**src/rtl/rr_arb_pkg.sv**
```systemverilog
// Shared types and helpers for the round-robin burst arbiter.
// Optional hold-timeout feature is enabled by RR_ARB_HOLD_TIMEOUT_EN.
package rr_arb_pkg;

    typedef enum logic {
        IDLE = 1'b0,
        BUSY = 1'b1
    } state_t;

    localparam int HOLD_W = 8;

    // Index width that never collapses to zero bits.
    function automatic int IDW(input int n);
        return (n <= 2) ? 1 : $clog2(n);
    endfunction

endpackage

```
**src/rtl/rr_pick.sv**
```systemverilog
// Combinational round-robin pick: rotate by ptr, fixed priority, rotate back.
// Used by rr_burst_arbiter (see RR_ARB_HOLD_TIMEOUT_EN there).
module rr_pick
    import rr_arb_pkg::*;
#(
    parameter int N_REQ = 4,
    parameter int IW    = IDW(N_REQ)
) (
    input  logic [N_REQ-1:0] i_req,
    input  logic [IW-1:0]    i_ptr,
    output logic [N_REQ-1:0] o_win_oh,
    output logic [IW-1:0]    o_win_idx,
    output logic             o_any
);

    logic [2*N_REQ-1:0] w_dbl;
    logic [N_REQ-1:0]   w_rot;
    logic [N_REQ-1:0]   w_fix_oh;
    logic [2*N_REQ-1:0] w_back;
    logic [IW-1:0]      w_fidx;
    logic [IW:0]        w_sum;

    assign w_dbl    = {i_req, i_req} >> i_ptr;
    assign w_rot    = w_dbl[N_REQ-1:0];
    assign w_fix_oh = w_rot & (~w_rot + N_REQ'(1));
    assign w_back   = {w_fix_oh, w_fix_oh} << i_ptr;
    assign o_win_oh = w_back[2*N_REQ-1:N_REQ];
    assign o_any    = |i_req;

    always_comb begin
        w_fidx = '0;
        for (int i = N_REQ - 1; i >= 0; i--) begin
            if (w_rot[i]) w_fidx = IW'(i);
        end
    end

    // Undo the rotation on the index: (fixed index + ptr) mod N_REQ.
    assign w_sum     = {1'b0, w_fidx} + {1'b0, i_ptr};
    assign o_win_idx = (w_sum >= (IW+1)'(N_REQ))
                     ? IW'(w_sum - (IW+1)'(N_REQ))
                     : w_sum[IW-1:0];

endmodule

```
**src/rtl/rr_burst_arbiter.sv**
```systemverilog
// Round-robin arbiter with burst ownership and an idle gap between owners.
// Define RR_ARB_HOLD_TIMEOUT_EN to revoke ownership after MAX_HOLD cycles.
module rr_burst_arbiter
    import rr_arb_pkg::*;
#(
    parameter int N_REQ    = 4,
    parameter int MAX_HOLD = 16
) (
    input  logic                    clk,
    input  logic                    rst_an,
    input  logic [N_REQ-1:0]        req,
    input  logic [N_REQ-1:0]        done,
    output logic [N_REQ-1:0]        grant,
    output logic                    grant_valid,
    output logic [IDW(N_REQ)-1:0]   grant_id,
    output logic                    timeout
);

    localparam int IW = IDW(N_REQ);

    if (N_REQ < 2 || N_REQ > 16 || MAX_HOLD < 2 || MAX_HOLD > 255) begin : g_bad_param
        $error("rr_burst_arbiter: parameter out of range");
    end

    state_t           r_state, w_state_nx;
    logic [N_REQ-1:0] r_grant, w_grant_nx;
    logic [IW-1:0]    r_id, w_id_nx;
    logic [IW-1:0]    r_ptr, w_ptr_nx;
    logic [IW-1:0]    w_ptr_inc;
    logic             r_gv;
    logic [N_REQ-1:0] w_win_oh;
    logic [IW-1:0]    w_win_idx;
    logic             w_any;
    logic             w_release;
    logic             w_limit;

    rr_pick #(.N_REQ(N_REQ), .IW(IW)) u_pick (
        .i_req     (req),
        .i_ptr     (r_ptr),
        .o_win_oh  (w_win_oh),
        .o_win_idx (w_win_idx),
        .o_any     (w_any)
    );

    assign w_release = done[r_id] | ~req[r_id];
    assign w_ptr_inc = (r_id == IW'(N_REQ - 1)) ? '0 : r_id + IW'(1);

`ifdef RR_ARB_HOLD_TIMEOUT_EN
    logic [HOLD_W-1:0] r_cnt, w_cnt_nx;
    logic              r_timeout, w_to_nx;

    assign w_limit = (r_cnt == HOLD_W'(MAX_HOLD));
    assign timeout = r_timeout;

    always_ff @(posedge clk) begin
        if (!rst_an) begin
            r_cnt     <= '0;
            r_timeout <= 1'b0;
        end else begin
            r_cnt     <= w_cnt_nx;
            r_timeout <= w_to_nx;
        end
    end
`else
    assign w_limit = 1'b0;
    assign timeout = 1'b0;
`endif

    always_comb begin
        w_state_nx = r_state;
        w_grant_nx = r_grant;
        w_id_nx    = r_id;
        w_ptr_nx   = r_ptr;
`ifdef RR_ARB_HOLD_TIMEOUT_EN
        w_cnt_nx   = r_cnt;
        w_to_nx    = 1'b0;
`endif
        unique case (r_state)
            IDLE: begin
                if (w_any) begin
                    w_state_nx = BUSY;
                    w_grant_nx = w_win_oh;
                    w_id_nx    = w_win_idx;
`ifdef RR_ARB_HOLD_TIMEOUT_EN
                    w_cnt_nx   = HOLD_W'(1);
`endif
                end
            end
            BUSY: begin
                if (w_release || w_limit) begin
                    w_state_nx = IDLE;
                    w_grant_nx = '0;
                    w_ptr_nx   = w_ptr_inc;
`ifdef RR_ARB_HOLD_TIMEOUT_EN
                    w_cnt_nx   = '0;
                    w_to_nx    = ~w_release;
`endif
                end else begin
`ifdef RR_ARB_HOLD_TIMEOUT_EN
                    w_cnt_nx   = r_cnt + HOLD_W'(1);
`endif
                end
            end
            default: w_state_nx = IDLE;
        endcase
    end

    always_ff @(posedge clk) begin
        if (!rst_an) begin
            r_state <= IDLE;
            r_grant <= '0;
            r_gv    <= 1'b0;
            r_id    <= '0;
            r_ptr   <= '0;
        end else begin
            r_state <= w_state_nx;
            r_grant <= w_grant_nx;
            r_gv    <= |w_grant_nx;
            r_id    <= w_id_nx;
            r_ptr   <= w_ptr_nx;
        end
    end

    assign grant       = r_grant;
    assign grant_valid = r_gv;
    assign grant_id    = r_id;

endmodule

```
**config.mk**
```make
export PLATFORM = asap7
export DESIGN_NAME = rr_burst_arbiter
export DESIGN_NICKNAME = d
export VERILOG_FILES = /design/src/rtl/rr_arb_pkg.sv /design/src/rtl/rr_pick.sv /design/src/rtl/rr_burst_arbiter.sv
export SDC_FILE = /design/constraint.sdc
export NUM_CORES = 1
export LEC_CHECK = 0
export BUFFER_PORTS_ARGS = -buffer_cell BUFx2_ASAP7_75t_R
export CAP_MARGIN = 20
export CELL_PAD_IN_SITES_DETAIL_PLACEMENT = 1
export CELL_PAD_IN_SITES_GLOBAL_PLACEMENT = 2
export CORE_MARGIN = 1
export CORE_UTILIZATION = 30
export CORNER = BC
export DETAILED_ROUTE_END_ITERATION = 8
export PLACE_DENSITY_LB_ADDON = 0.1
export SLEW_MARGIN = 20
export SYNTH_ARGS = -nofsm -noshare
export SYNTH_HDL_FRONTEND = slang
export SYNTH_SLANG_ARGS = --single-unit
```
**constraint.sdc**
```tcl
# times in ps, capacitances in fF
create_clock -name clk -period 180 [get_ports clk]
set_clock_uncertainty 5 [all_clocks]
set_input_delay 27 -clock clk [delete_from_list [all_inputs] [get_ports clk]]
set_output_delay 27 -clock clk [all_outputs]
set_load 1 [all_outputs]
```
* Word level (Yosys, flattened, before mapping)
Index checks and enable logic that the tools add are counted.
** Storage, ports and cells
- Register bits :: 10
- Input port bits :: 10
- Output and inout port bits :: 8
** Operators by class
- $add $sub $neg :: 4
- Magnitude comparators :: 2
- Equal/unequal tests :: 1
- Shift-type cells :: 2
- Mux-type cells :: 16
- Bitwise operators :: 5
- Reduce and logical (&&, ||, !) cells :: 4
** Operators with widths (number)
- 2-bit two-way mux :: 6
- 4-bit two-way mux :: 2
- 4-bit case mux with 2 select lines :: 1
- 4-bit OR reduction :: 2
- 8-bit by 2-bit left shift with 8-bit output :: 1
- 8-bit by 2-bit right shift with 4-bit output :: 1
- 4-bit by 1-bit adder with 4-bit output, second input constant :: 1
- 4-bit AND :: 1
- 1-bit binary-select mux with 2-bit select :: 2
- 1-bit two-way mux :: 4
- 4-bit inverter :: 1
- 2-bit AND reduction :: 2
- 2-bit by 2-bit adder with 3-bit output :: 1
- 3-bit greater-or-equal comparator, second input constant :: 1
- 2-bit by 3-bit less-than comparator with 1-bit output, second input constant :: 1
- 2-bit by 1-bit adder with 2-bit output, second input constant :: 1
- 2-bit equality test, second input constant :: 1
- 1-bit inverter :: 2
- 1-bit case mux with 2 select lines :: 1
- 2-bit by 1-bit subtractor with 2-bit output, second input constant :: 1
- 1-bit OR :: 1

* Logic depth before layout (Yosys ltp)
Gate-level depths: netlist of the first run.
- Word-level depth :: 8
- Mapped depth :: 8

* Modules after synthesis
A second synthesis of the first run with hierarchy kept.
** Unflattened totals
- Cells, all modules :: 96
- Area total of the unflattened synthesis :: 11.270 um^2
** Modules (own cells, without submodules)
- rr_burst_arbiter :: times used 1, cells an instance 60, area each 7.348 um^2, seq. area each 2.916 um^2
- rr_pick :: times used 1, cells an instance 36, area each 3.922 um^2, seq. area each 0.000 um^2

* Least setup slack after synthesis of the first run
Ideal clock, no wire load.
- Kind :: register -> register
- Start point :: reg r_id[0] (netlist: grant_id[0])
- End point :: reg r_gv (netlist: grant_valid)
- Library setup time :: 8.5 ps
- Arrival time :: 177.8 ps
- Data required time :: 166.5 ps
- Slack :: -11.3 ps
- Stages on the path, launching flop included :: 8
- Period minus slack after synthesis :: 191.3 ps
- Cells stage by stage :: DFFHQNx1 > INVx3 > OR3x1 > AND4x1 > NOR2x2 > AO32x1 > OR2x2 > OA31x2
** On the way
- Longest elaborated chain between the ends :: 7
** RTL lines
- start: declaration :: line rr_burst_arbiter.sv:27 : logic [IW-1:0] r_id, w_id_nx;
- start signal: assignment :: line rr_burst_arbiter.sv:119 : r_id <= w_id_nx;
- 1-bit binary-select mux with 2-bit select :: line rr_burst_arbiter.sv:45 : assign w_release = done[r_id] | ~req[r_id];
- 1-bit two-way mux (implied by the code) :: line rr_burst_arbiter.sv:45
- 1-bit inverter :: line rr_burst_arbiter.sv:45
- 1-bit OR * :: line rr_burst_arbiter.sv:45
- 4-bit two-way mux * :: line rr_burst_arbiter.sv:90 : if (w_release || w_limit) begin
- 4-bit case mux with 2 select lines * :: line rr_burst_arbiter.sv:78 : unique case (r_state)
- 4-bit OR reduction * :: line rr_burst_arbiter.sv:118 : r_gv <= |w_grant_nx;
- end signal: assignment :: line rr_burst_arbiter.sv:118
- end: declaration :: line rr_burst_arbiter.sv:30 : logic r_gv;
Every way passes the cells marked *; elsewhere a longest branch is shown, timed or not. The select of a mux whose other input is x is not followed.
A chain may end at the register's enable or synchronous reset.

* Worst setup path after layout of the first run
- Start point :: reg r_ptr[1]
- End point :: reg r_gv (netlist: grant_valid)
** On the way
- Longest elaborated chain between the ends :: 8
** RTL lines
- start: declaration :: line rr_burst_arbiter.sv:28 : logic [IW-1:0] r_ptr, w_ptr_nx;
- start signal: assignment :: line rr_burst_arbiter.sv:120 : r_ptr <= w_ptr_nx;
- 8-bit by 2-bit right shift with 4-bit output :: line rr_pick.sv:23 : assign w_dbl = {i_req, i_req} >> i_ptr;
- 4-bit inverter :: line rr_pick.sv:25 : assign w_fix_oh = w_rot & (~w_rot + N_REQ'(1));
- 4-bit by 1-bit adder with 4-bit output :: line rr_pick.sv:25
- 4-bit AND :: line rr_pick.sv:25
- 8-bit by 2-bit left shift with 8-bit output * :: line rr_pick.sv:26 : assign w_back = {w_fix_oh, w_fix_oh} << i_ptr;
- 4-bit two-way mux * :: line rr_burst_arbiter.sv:80 : if (w_any) begin
- 4-bit case mux with 2 select lines * :: line rr_burst_arbiter.sv:78
- 4-bit OR reduction * :: line rr_burst_arbiter.sv:118
Every way passes the cells marked *; elsewhere a longest branch is shown, timed or not.

==> results of run 1 <==
==> synth_stat cells (2+ instances only) <==
library cell / n
AND2x2: 8
AND2x4: 2
AND4x1: 2
AO21x1: 7
AO32x1: 6
BUFx2: 2
BUFx6f: 3
DFFHQNx1: 10
INVx1: 12
INVx3: 2
NAND2x1: 4
NOR2x1: 3
OA211x2: 7
OA21x2: 4
OR3x1: 9
==> path summary, 6_finish.rpt <==
check | slack, ps | startpoint | end | cells past startpoint
hold / removal | 14 | rst_an | grant[1] | 2
setup / recovery | -7 | r_ptr[1] | grant_valid | 7
setup reg to reg | -7 | r_ptr[1] | grant_valid | 7
hold reg to reg | 54 | r_state | r_state | 2
==> logic make-up (layout without fill, tap and decap cells) <==
logic type	count (synthesis)	count (layout)	share of synthesized area
AOI/OAI and AO/OA	29	29	0.301
xor gates and xnor gates	1	1	0.0146
buffers and inverters	21	53	0.128
DFF	10	10	0.266
other	1	1	0.00399
and+or+nand+nor	33	33	0.286
==> worst max-delay path, delay by kind of cell, from the launching register on <==
family	cells	cell delay, ps
compound gates	5	97
flops	1	49
simple gates	2	32
==> report_power, final <==
group	total (mW)	switching, mW	internal [mW]
Combinational	0.163	0.0700	0.0934
Clock	0.0668	0.0311	0.0357
Sequential	0.115	0.0108	0.105
Total	0.346	0.112	0.234
==> layout make-up <==
cell class                      instances  share of cell area
Multi-Input combinational cell         63               0.449
Sequential cell                        10               0.199
Timing Repair Buffer                   34               0.190
Tap cell                               44              0.0871
Inverter                               15              0.0495
Clock buffer                            4              0.0228
Tie cell                                1             0.00297
==> through the flow <==
| stage | hold slack (ps) | setup slack (ps) |
|---|---|---|
| 3_5_place_dp | 47.5 | -11.2 |
| 4_1_cts | 13.3 | -6.69 |
| 6_report | 14.4 | -6.70 |
| 2_1_floorplan | 38.4 | -6.06 |
| 3_3_place_gp | 47.3 | -11.0 |
| 5_1_grt | 13.7 | -10.2 |
==> flip-flops by register name, indices dropped and copies added (netlist names) <==
signal,count
grant_valid,1
grant,4
r_ptr,2
r_state,1
grant_id,2
==> routing by layer <==
layer,wire (um),GRT usage
M2,107,0.109
M3,125,0.103
M4,14,0.0183
M5,15,0.0297
M6,0,0
M7,0,0
==> repair_timing <==
action | CTS | global route
pin swaps | 1 | 2
endpoints found under the setup margin | 3 | 4
cloned | 0 | 0
hold buffers | 0 | 0
setup buffers | 0 | 1
==> impl_summary.log, run 1 <==
[metrics] Crit Path Max Fanout: 4
[metrics] overall via count from detail_route: 974
[metrics] async set-reset flop share out of synthesis: 0
[metrics] instance count of the mapped netlist: 95
[metrics] post-synth cell types: 29
[metrics] mean post-synth cell area: roughly 0.12 um2
[metrics] First-pass DRT Iterations: 3
[metrics] total gr overflow: 0
[metrics] total power: 0.346 mW
[metrics] area taken by flip-flops and latches: between 2 and 3 um2
[metrics] final setup margin: -6.70 ps
[metrics] commonest register cell after synthesis: DFFHQNx1
[metrics] kind of start point of the critical path: register
[metrics] type of the most critical hold path: in2reg
[metrics] wire length of the first global-routing pass: roughly 430 um
[metrics] Syn. warnings: 1
[metrics] starting density of the core: 0.308
[metrics] top-level port count: 18
[metrics] Static Leak: 9.38 nW
[metrics] final count of hold timing violations: 0
[metrics] layout cell share with drive strength beyond 1: 0.543
[metrics] number of pins with negative max-slew slack in the final report: 0
[metrics] nature of the critical path endpoint: register
[metrics] count of endpoints failing setup in the final report: 3
[metrics] die boundary width: slightly above 8 um
[metrics] number of port buffers: 16
[metrics] commonest cells after routing, fill and taps aside: 19 x BUFx2, 17 x BUFx3, 12 x INVx1, 9 x OR3x1, 9 x DFFHQNx1
[metrics] number of buffers created by CTS: 3
[metrics] total power divided by cell area: roughly 23,000 nW/um2
[metrics] top post-synthesis cells by area: DFFHQNx1 27%, OA211x2 7.5%, OR3x1 7.2%
[metrics] flops & latches, synth: 10
[metrics] DRC viols: 0
[metrics] DP Area: 14.3 um2
[metrics] CP arrival: ~210 ps
[metrics] outcome: finished, violations left
[metrics] height of the chip: ~8 um
[metrics] Max Cap Violations: 0
[metrics] Final Cycle Share: 1.04
[metrics] via-per-instance ratio: 5.70
[metrics] Final nets: 138
[metrics] number of nets produced by synthesis: approximately 110
[metrics] final core area utilization: 0.414
[metrics] count of fill cells added during filler insertion: 255
[metrics] headroom to the max-slew limit: 0.870
[metrics] maximum number of pins on one net before global-route repair: 11
[metrics] critical setup path kind: reg2reg
[metrics] HPWL after detailed placement: around 220 um
[metrics] library cell used as clock root buffer: BUFx2
[metrics] standard-cell rows: 22
[metrics] slowest cell on the critical path: DFFHQNx1
[metrics] Initial DRC Count: 20
[metrics] RSZ-0062 raised after global routing: true
[metrics] fraction of the yosys area taken by sequential cells: 0.266
[metrics] clock input transition at the sequential cells of the worst setup and hold paths: 16 ps
[metrics] Crit path largest cell delay: between 40 and 50 ps
[metrics] chain of cells forming the critical path: AND2x4 -> AND2x4 -> AO21x1 -> AO32x1 -> OA21x2 -> AO32x1 -> OA31x2
[metrics] number of placed instances, taps included: 166
[metrics] crit path time final: 187 ps
[metrics] combined global-route utilization of all metal layers: 0.0529
[metrics] DRT Wirelength: 263 um
[metrics] required time of the critical path: a little over 200 ps
[metrics] area occupied by multi-input gates: 6.60 um2
[metrics] number of nets with antenna violations after detailed routing: 0
[metrics] DR WL/cell: approximately 1.5 um
[metrics] Area growth, synth to finish: 34.5%
[metrics] H-Tree Depth: 1
[metrics] Highest Clock Rate: 5360 MHz
[metrics] violated checks: setup timing
[metrics] sink count of the clock tree: 10
[metrics] Antenna Diode Count: 0
[metrics] vias in the first global route: 952
[metrics] proportion of netlist area held by the largest area contributor: 0.266
[metrics] dominant cell type by area after synthesis: DFFHQNx1
[metrics] cts repair resizes: 0
[metrics] global placer's final weighted congestion: 0.472
[metrics] worst skew pair latency: 30 ps
[metrics] clock tree from TritonCTS: built
[metrics] Post-Synthesis Cell Area: ~11 um2
[metrics] standard cell core area: 35.6 um2
[metrics] summed negative setup slack over all endpoints: -16.7 ps
[metrics] worst IR drop on VDD: approximately 4200 uV
[metrics] number of buffers on the longest clock path: 2
[metrics] full die area: 64.7 um2
[metrics] total non-filler cell area in the finished layout: 14.7 um2
[metrics] final standard cell count with taps included and fillers excluded: 171
[metrics] most common cell after layout, fill and taps aside: BUFx2
[metrics] actual slew at the worst max-slew pin: between 40 and 50 ps
Note: power is estimated with default switching activity, not from simulation.
==> inputs of run 2 (changes only) <==
--- a/config.mk
+++ b/config.mk
@@ -12,6 +12,7 @@
 export CORE_MARGIN = 1
 export CORE_UTILIZATION = 30
 export CORNER = BC
+export CTS_BUF_LIST = BUFx8_ASAP7_75t_R BUFx16f_ASAP7_75t_R
 export DETAILED_ROUTE_END_ITERATION = 8
 export PLACE_DENSITY_LB_ADDON = 0.1
 export SLEW_MARGIN = 20
==> impl_summary.log, run 2 (synthesis results as in run 1) <==
[metrics] outcome: finished, violations left (unchanged)
[metrics] violated checks: setup timing (unchanged)
[metrics] combined global-route utilization of all metal layers: 0.0533 (was 0.0529)
[metrics] Area growth, synth to finish: 37.0% (was 34.5%)
[metrics] Worst Hold Slack: 13.0 ps (was 14.4 ps)
[metrics] kind of start point of the critical path: register (unchanged)
[metrics] die boundary width: 8.04 um (unchanged)
[metrics] final core area utilization: 0.421 (was 0.414)
[metrics] number of buffers on the longest clock path: 2 (unchanged)
[metrics] headroom to the max-slew limit: 0.870 (about the same)
[metrics] total power: 0.411 mW (was 0.346 mW)
[metrics] clock input transition at the sequential cells of the worst setup and hold paths: 9 ps (was 16 ps)
[metrics] Crit Path Max Fanout: 4 (unchanged)
[metrics] via-per-instance ratio: 5.62 (was 5.70)
[metrics] number of port buffers: 16 (unchanged)
[metrics] chain of cells forming the critical path: AND2x4 -> AND2x4 -> AO21x1 -> AO32x1 -> OA21x2 -> AO32x1 -> OA31x2 (unchanged)
[metrics] CP arrival: 209 ps (about the same)
[metrics] DR WL/cell: 1.54 um (about the same)
[metrics] total non-filler cell area in the finished layout: 15.0 um2 (was 14.7 um2)
[metrics] standard-cell rows: 22 (unchanged)
[metrics] DP Area: 14.3 um2 (unchanged)
[metrics] type of the most critical hold path: in2reg (unchanged)
[metrics] final setup margin: -5.94 ps (was -6.70 ps)
[metrics] top-level port count: 18 (unchanged)
[metrics] cts repair resizes: 0 (unchanged)
[metrics] worst IR drop on VDD: 6260 uV (was 4240 uV)
[metrics] Max Cap Violations: 0 (unchanged)
[metrics] H-Tree Depth: 1 (unchanged)
[metrics] required time of the critical path: 203 ps (was 202 ps)
[metrics] slowest cell on the critical path: DFFHQNx1 (unchanged)
[metrics] maximum number of pins on one net before global-route repair: 11 (unchanged)
[metrics] Antenna Diode Count: 0 (unchanged)
[metrics] Final Cycle Share: 1.03 (was 1.04)
[metrics] standard cell core area: 35.6 um2 (unchanged)
[metrics] wire length of the first global-routing pass: 429 um (was 426 um)
[metrics] count of endpoints failing setup in the final report: 3 (unchanged)
[metrics] DRC viols: 0 (unchanged)
[metrics] vias in the first global route: 954 (was 952)
[metrics] clock tree from TritonCTS: built (unchanged)
[metrics] Largest register FFs: 4 (unchanged)
[metrics] summed negative setup slack over all endpoints: -15.0 ps (was -16.7 ps)
[metrics] number of nets with antenna violations after detailed routing: 0 (unchanged)
[metrics] DRT Wirelength: 262 um (was 263 um)
[metrics] Static Leak: 9.67 nW (was 9.38 nW)
[metrics] total power divided by cell area: 27,400 nW/um2 (was 23,500 nW/um2)
[metrics] number of buffers created by CTS: 3 (unchanged)
[metrics] height of the chip: 8.04 um (unchanged)
[metrics] count of buffers added by post-CTS timing repair for setup: 0 (unchanged)
[metrics] Initial DRC Count: 23 (was 20)
[metrics] Crit path largest cell delay: 47 ps (was 49 ps)
[metrics] hold buffer count at cts: 0 (unchanged)
[metrics] total gr overflow: 0 (unchanged)
[metrics] layout cell share with drive strength beyond 1: 0.540 (was 0.543)
[metrics] global placer's final weighted congestion: 0.472 (unchanged)
[metrics] nature of the critical path endpoint: register (unchanged)
[metrics] library cell used as clock root buffer: BUFx8 (was BUFx2)
[metrics] HPWL after detailed placement: 221 um (unchanged)
[metrics] final count of hold timing violations: 0 (unchanged)
[metrics] overall via count from detail_route: 955 (was 974)
[metrics] commonest cells after routing, fill and taps aside: 16 x BUFx2, 16 x BUFx3, 12 x INVx1, 9 x OR3x1, 9 x DFFHQNx1 (was 19 x BUFx2, 17 x BUFx3, 12 x INVx1, 9 x OR3x1, 9 x DFFHQNx1)
[metrics] sink count of the clock tree: 10 (unchanged)
[metrics] actual slew at the worst max-slew pin: 41.5 ps (was 41.7 ps)
[metrics] RSZ-0062 raised after global routing: true (unchanged)
[metrics] critical setup path kind: reg2reg (unchanged)
[metrics] Final nets: 137 (was 138)
[metrics] First-pass DRT Iterations: 2 (was 3)
[metrics] worst skew pair latency: 32 ps (was 30 ps)
[metrics] starting density of the core: 0.308 (unchanged)
[metrics] crit path time final: 186 ps (was 187 ps)
[metrics] Highest Clock Rate: 5380 MHz (was 5360 MHz)
[metrics] number of pins with negative max-slew slack in the final report: 0 (unchanged)
[metrics] full die area: 64.7 um2 (unchanged)
==> run 2: final timing paths <==
check	endpoint	depth (start not counted)	slack (ps)	startpoint
worst max-delay path	grant_valid	7	-6	r_ptr[1]
worst min-delay path	grant[1]	2	13	rst_an
worst max register to register	grant_valid	7	-6	r_ptr[1]
worst min register to register	r_state	2	54	r_state
==> run 2: routing by layer <==
| layer | wire length [um] | global-route usage | up-vias |
|---|---|---|---|
| M2 | 107 | 0.110 | 513 |
| M6 | 0 | 0 | 0 |
| M3 | 125 | 0.104 | 35 |
| M1 | - | - | 393 |
| M4 | 14 | 0.0183 | 14 |
| M7 | 0 | 0 | - |
| M5 | 15 | 0.0297 | 0 |
==> run 2: worst max-delay path, delay by kind of cell, from the launching register on <==
family	cells	cell delay (ps)
DFF	1	47
AOI/OAI and AO/OA	5	97
and+or+nand+nor	2	32
==> run 2: report_power, final <==
part,switching (mW),internal [mW]
Clock,0.0336,0.0999
Sequential,0.0108,0.105
Combinational,0.0695,0.0916
==> run 2: area by class of cell <==
type,count,area [um2]
tie,1,0.0437
multi-input combinational,63,6.60
timing repair buffer,33,2.71
inverter,15,0.729
sequential,10,2.93
tap,44,1.28
fill,249,20.6
clock buffer,4,0.700
==> run 2: per-stage QoR <==
stage / setup slack (ps) / std cells
floorplan: -6.06 / 95
global placement: -11.0 / 166
detailed placement: -11.2 / 166
CTS: -6.05 / 170
global route: -9.95 / 170
finish: -5.94 / 170
==> inputs of run 3 (changes only) <==
--- a/config.mk
+++ b/config.mk
@@ -10,7 +10,7 @@
 export CELL_PAD_IN_SITES_DETAIL_PLACEMENT = 1
 export CELL_PAD_IN_SITES_GLOBAL_PLACEMENT = 2
 export CORE_MARGIN = 1
-export CORE_UTILIZATION = 30
+export CORE_UTILIZATION = 35
 export CORNER = BC
 export CTS_BUF_LIST = BUFx8_ASAP7_75t_R BUFx16f_ASAP7_75t_R
 export DETAILED_ROUTE_END_ITERATION = 8
==> constraint.sdc (replaced) <==
# times in ps, capacitances in fF
create_clock -name clk -period 239 [get_ports clk]
set_clock_uncertainty 5 [all_clocks]
set_input_delay 35.85 -clock clk [delete_from_list [all_inputs] [get_ports clk]]
set_output_delay 35.85 -clock clk [all_outputs]
set_load 1 [all_outputs]
==> impl_summary.log, run 3 (synthesis results as in run 1) <==
[metrics] wire length of the first global-routing pass: 397 um (was 429 um)
[metrics] share of power burned in registers: 0.308 (was 0.283)
[metrics] Static Leak: 8.31 nW (was 9.67 nW)
[metrics] outcome: finished, final reports clean (was finished, violations left)
[metrics] Internal: 0.209 mW (was 0.297 mW)
[metrics] critical setup path kind: reg2reg (unchanged)
[metrics] number of buffers on the longest clock path: 2 (unchanged)
[metrics] count of endpoints failing setup in the final report: 0 (was 3)
[metrics] most common cell after layout, fill and taps aside: BUFx2
[metrics] maximum number of pins on one net before global-route repair: 13 (was 11)
[metrics] die boundary width: 7.59 um (was 8.04 um)
[metrics] summed negative setup slack over all endpoints: 0 ps (was -15.0 ps)
[metrics] starting density of the core: 0.365 (was 0.308)
[metrics] total gr overflow: 0 (unchanged)
[metrics] commonest cells after routing, fill and taps aside: 16 x BUFx2, 12 x INVx1, 10 x DFFHQNx1, 9 x OR3x1, 8 x AND2x2 (was 16 x BUFx2, 16 x BUFx3, 12 x INVx1, 9 x OR3x1, 9 x DFFHQNx1)
[metrics] type of the most critical hold path: in2reg (unchanged)
[metrics] clock input transition at the sequential cells of the worst setup and hold paths: 9 ps (about the same)
[metrics] Highest Clock Rate: 5070 MHz (was 5380 MHz)
[metrics] proportion of power drawn by combinational gates: 0.347 (was 0.392)
[metrics] worst IR drop on VDD: 12,500 uV (was 6260 uV)
[metrics] library cell used as clock root buffer: BUFx8 (unchanged)
[metrics] standard-cell rows: 20 (was 22)
[metrics] nature of the critical path endpoint: register (unchanged)
[metrics] total M4 wirelength after detailed routing: 19 um (was 14 um)
[metrics] slowest cell on the critical path: DFFHQNx1 (unchanged)
[metrics] combined global-route utilization of all metal layers: 0.0538 (was 0.0533)
[metrics] startpoint of the worst-slack reg-to-reg timing path: grant_id[0] (was r_ptr[1])
[metrics] number of nets with antenna violations after detailed routing: 0 (unchanged)
[metrics] Largest register FFs: 4 (unchanged)
[metrics] M3 routed WL: 114 um (was 125 um)
[metrics] cts repair resizes: 0 (unchanged)
[metrics] Reg2Reg Setup Slack: 42 ps (was -6 ps)
[metrics] count of buffers added by post-CTS timing repair for setup: 0 (unchanged)
[metrics] First-pass DRT Iterations: 2 (unchanged)
[metrics] Antenna Diode Count: 0 (unchanged)
[metrics] final setup margin: 41.9 ps (was -5.94 ps)
[metrics] chain of cells forming the critical path: INVx3 -> OR3x1 -> AND4x1 -> NOR2x2 -> AO32x1 -> OR2x2 -> OA31x2 (was AND2x4 -> AND2x4 -> AO21x1 -> AO32x1 -> OA21x2 -> AO32x1 -> OA31x2)
[metrics] crit path time final: 197 ps (was 186 ps)
[metrics] number of port buffers: 16 (unchanged)
[metrics] number of buffers created by CTS: 3 (unchanged)
[metrics] required time of the critical path: 263 ps (was 203 ps)
[metrics] count of fill cells added during filler insertion: 207 (was 249)
[metrics] DR WL/cell: 1.60 um (was 1.54 um)
[metrics] Crit path largest cell delay: 52 ps (was 47 ps)
[metrics] proportion of power drawn by the clock network: 0.345 (was 0.325)
[metrics] RSZ-0062 raised after global routing: false (was true)
[metrics] post-place setup slack: 27.8 ps (was -11.2 ps)
[metrics] HPWL after detailed placement: 189 um (was 221 um)
[metrics] Buf+Inv Stages, Crit Path: 1 (was 0)
[metrics] overall via count from detail_route: 874 (was 955)
[metrics] top-level port count: 18 (unchanged)
[metrics] actual slew at the worst max-slew pin: 45.8 ps (was 41.5 ps)
[metrics] CP arrival: 221 ps (was 209 ps)
[metrics] Area growth, synth to finish: 22.4% (was 37.0%)
[metrics] total power divided by cell area: 21,600 nW/um2 (was 27,400 nW/um2)
[metrics] critical path startpoint: grant_id[0] (was r_ptr[1])
[metrics] H-Tree Depth: 1 (unchanged)
[metrics] DRC viols: 0 (unchanged)
[metrics] standard cell core area: 30.0 um2 (was 35.6 um2)
[metrics] number of pins with negative max-slew slack in the final report: 0 (unchanged)
[metrics] vias in the first global route: 831 (was 954)
[metrics] full die area: 57.7 um2 (was 64.7 um2)
[metrics] layout cell share with drive strength beyond 1: 0.455 (was 0.540)
[metrics] final count of hold timing violations: 0 (unchanged)
[metrics] DRT Wirelength: 240 um (was 262 um)
[metrics] Final Cycle Share: 0.825 (was 1.03)
[metrics] detailed-routing wirelength on M2: 102 um (was 107 um)
[metrics] dominant delay contributor by cell family on the critical path: simple AND/OR/NAND/NOR gates (was compound AO/OA/AOI/OAI gates)
[metrics] Max Cap Violations: 0 (unchanged)
[metrics] total net switching power: 0.0811 mW (was 0.114 mW)
[metrics] switching share of power: 0.280 (was 0.277)
[metrics] Initial DRC Count: 33 (was 23)
[metrics] Crit Path Max Fanout: 7 (was 4)
[metrics] hold buffer count at cts: 0 (unchanged)
[metrics] Final nets: 121 (was 137)
[metrics] headroom to the max-slew limit: 0.857 (was 0.870)
[metrics] top routing layer in use: M5 (unchanged)
[metrics] clock tree from TritonCTS: built (unchanged)
[metrics] kind of start point of the critical path: register (unchanged)
[metrics] sink count of the clock tree: 10 (unchanged)
[metrics] via-per-instance ratio: 5.83 (was 5.62)
[metrics] global placer's final weighted congestion: 0.479 (was 0.472)
[metrics] area occupied by multi-input gates: 6.59 um2 (was 6.60 um2)
[metrics] height of the chip: 7.59 um (was 8.04 um)
[metrics] worst skew pair latency: 32 ps (about the same)
[metrics] area taken by flip-flops and latches: 2.92 um2 (was 2.93 um2)
[metrics] worst hold start: rst_an (unchanged)
==> run 3: changes by cell type in the layout (fill, tap and decap cells not counted), sizes merged <==
cell | previous run | this run
BUF | 37 | 21
==> run 3: per-layer routing <==
| layer | GRT usage | vias to the layer above |
|---|---|---|
| M6 | 0 | 0 |
| M5 | 0.00291 | 0 |
| M7 | 0 | - |
| M2 | 0.128 | 458 |
| M4 | 0.0299 | 8 |
| M1 | - | 361 |
| M3 | 0.102 | 47 |
==> run 3: power by group through the flow <==
stage / clock [mW] / sequential (mW) / combinational [mW]
global route: 0.103 / 0.0901 / 0.106
finish: 0.100 / 0.0893 / 0.101
floorplan: 0 / 0.0880 / 0.0885
CTS: 0.101 / 0.0893 / 0.101
detailed placement: 0 / 0.0908 / 0.101
global placement: 0 / 0.0909 / 0.101
==> run 3: metrics by stage <==
step	hold WS [ps]	util	area (um2)	power [mW]	std cells
2_1_floorplan	47.2	-	10.9	0.177	95
3_3_place_gp	56.0	0.423	12.7	0.192	146
3_5_place_dp	56.4	0.423	12.7	0.191	146
4_1_cts	23.3	0.446	13.4	0.292	150
5_1_grt	24.4	0.446	13.4	0.299	150
6_report	22.9	0.446	13.4	0.290	150
==> run 3: final timing paths <==
kind,cells past startpoint,end
setup / recovery,7,grant_valid
hold / removal,2,grant_id[0]
setup reg to reg,7,grant_valid
hold reg to reg,2,grant_id[0]
==> run 3: area by class of cell <==
cell class                      instances  share of cell area
Multi-Input combinational cell         63               0.492
Timing Repair Buffer                   17              0.0936
Clock buffer                            4              0.0522
Tap cell                               40              0.0871
Inverter                               15              0.0544
Tie cell                                1             0.00326
Sequential cell                        10               0.218
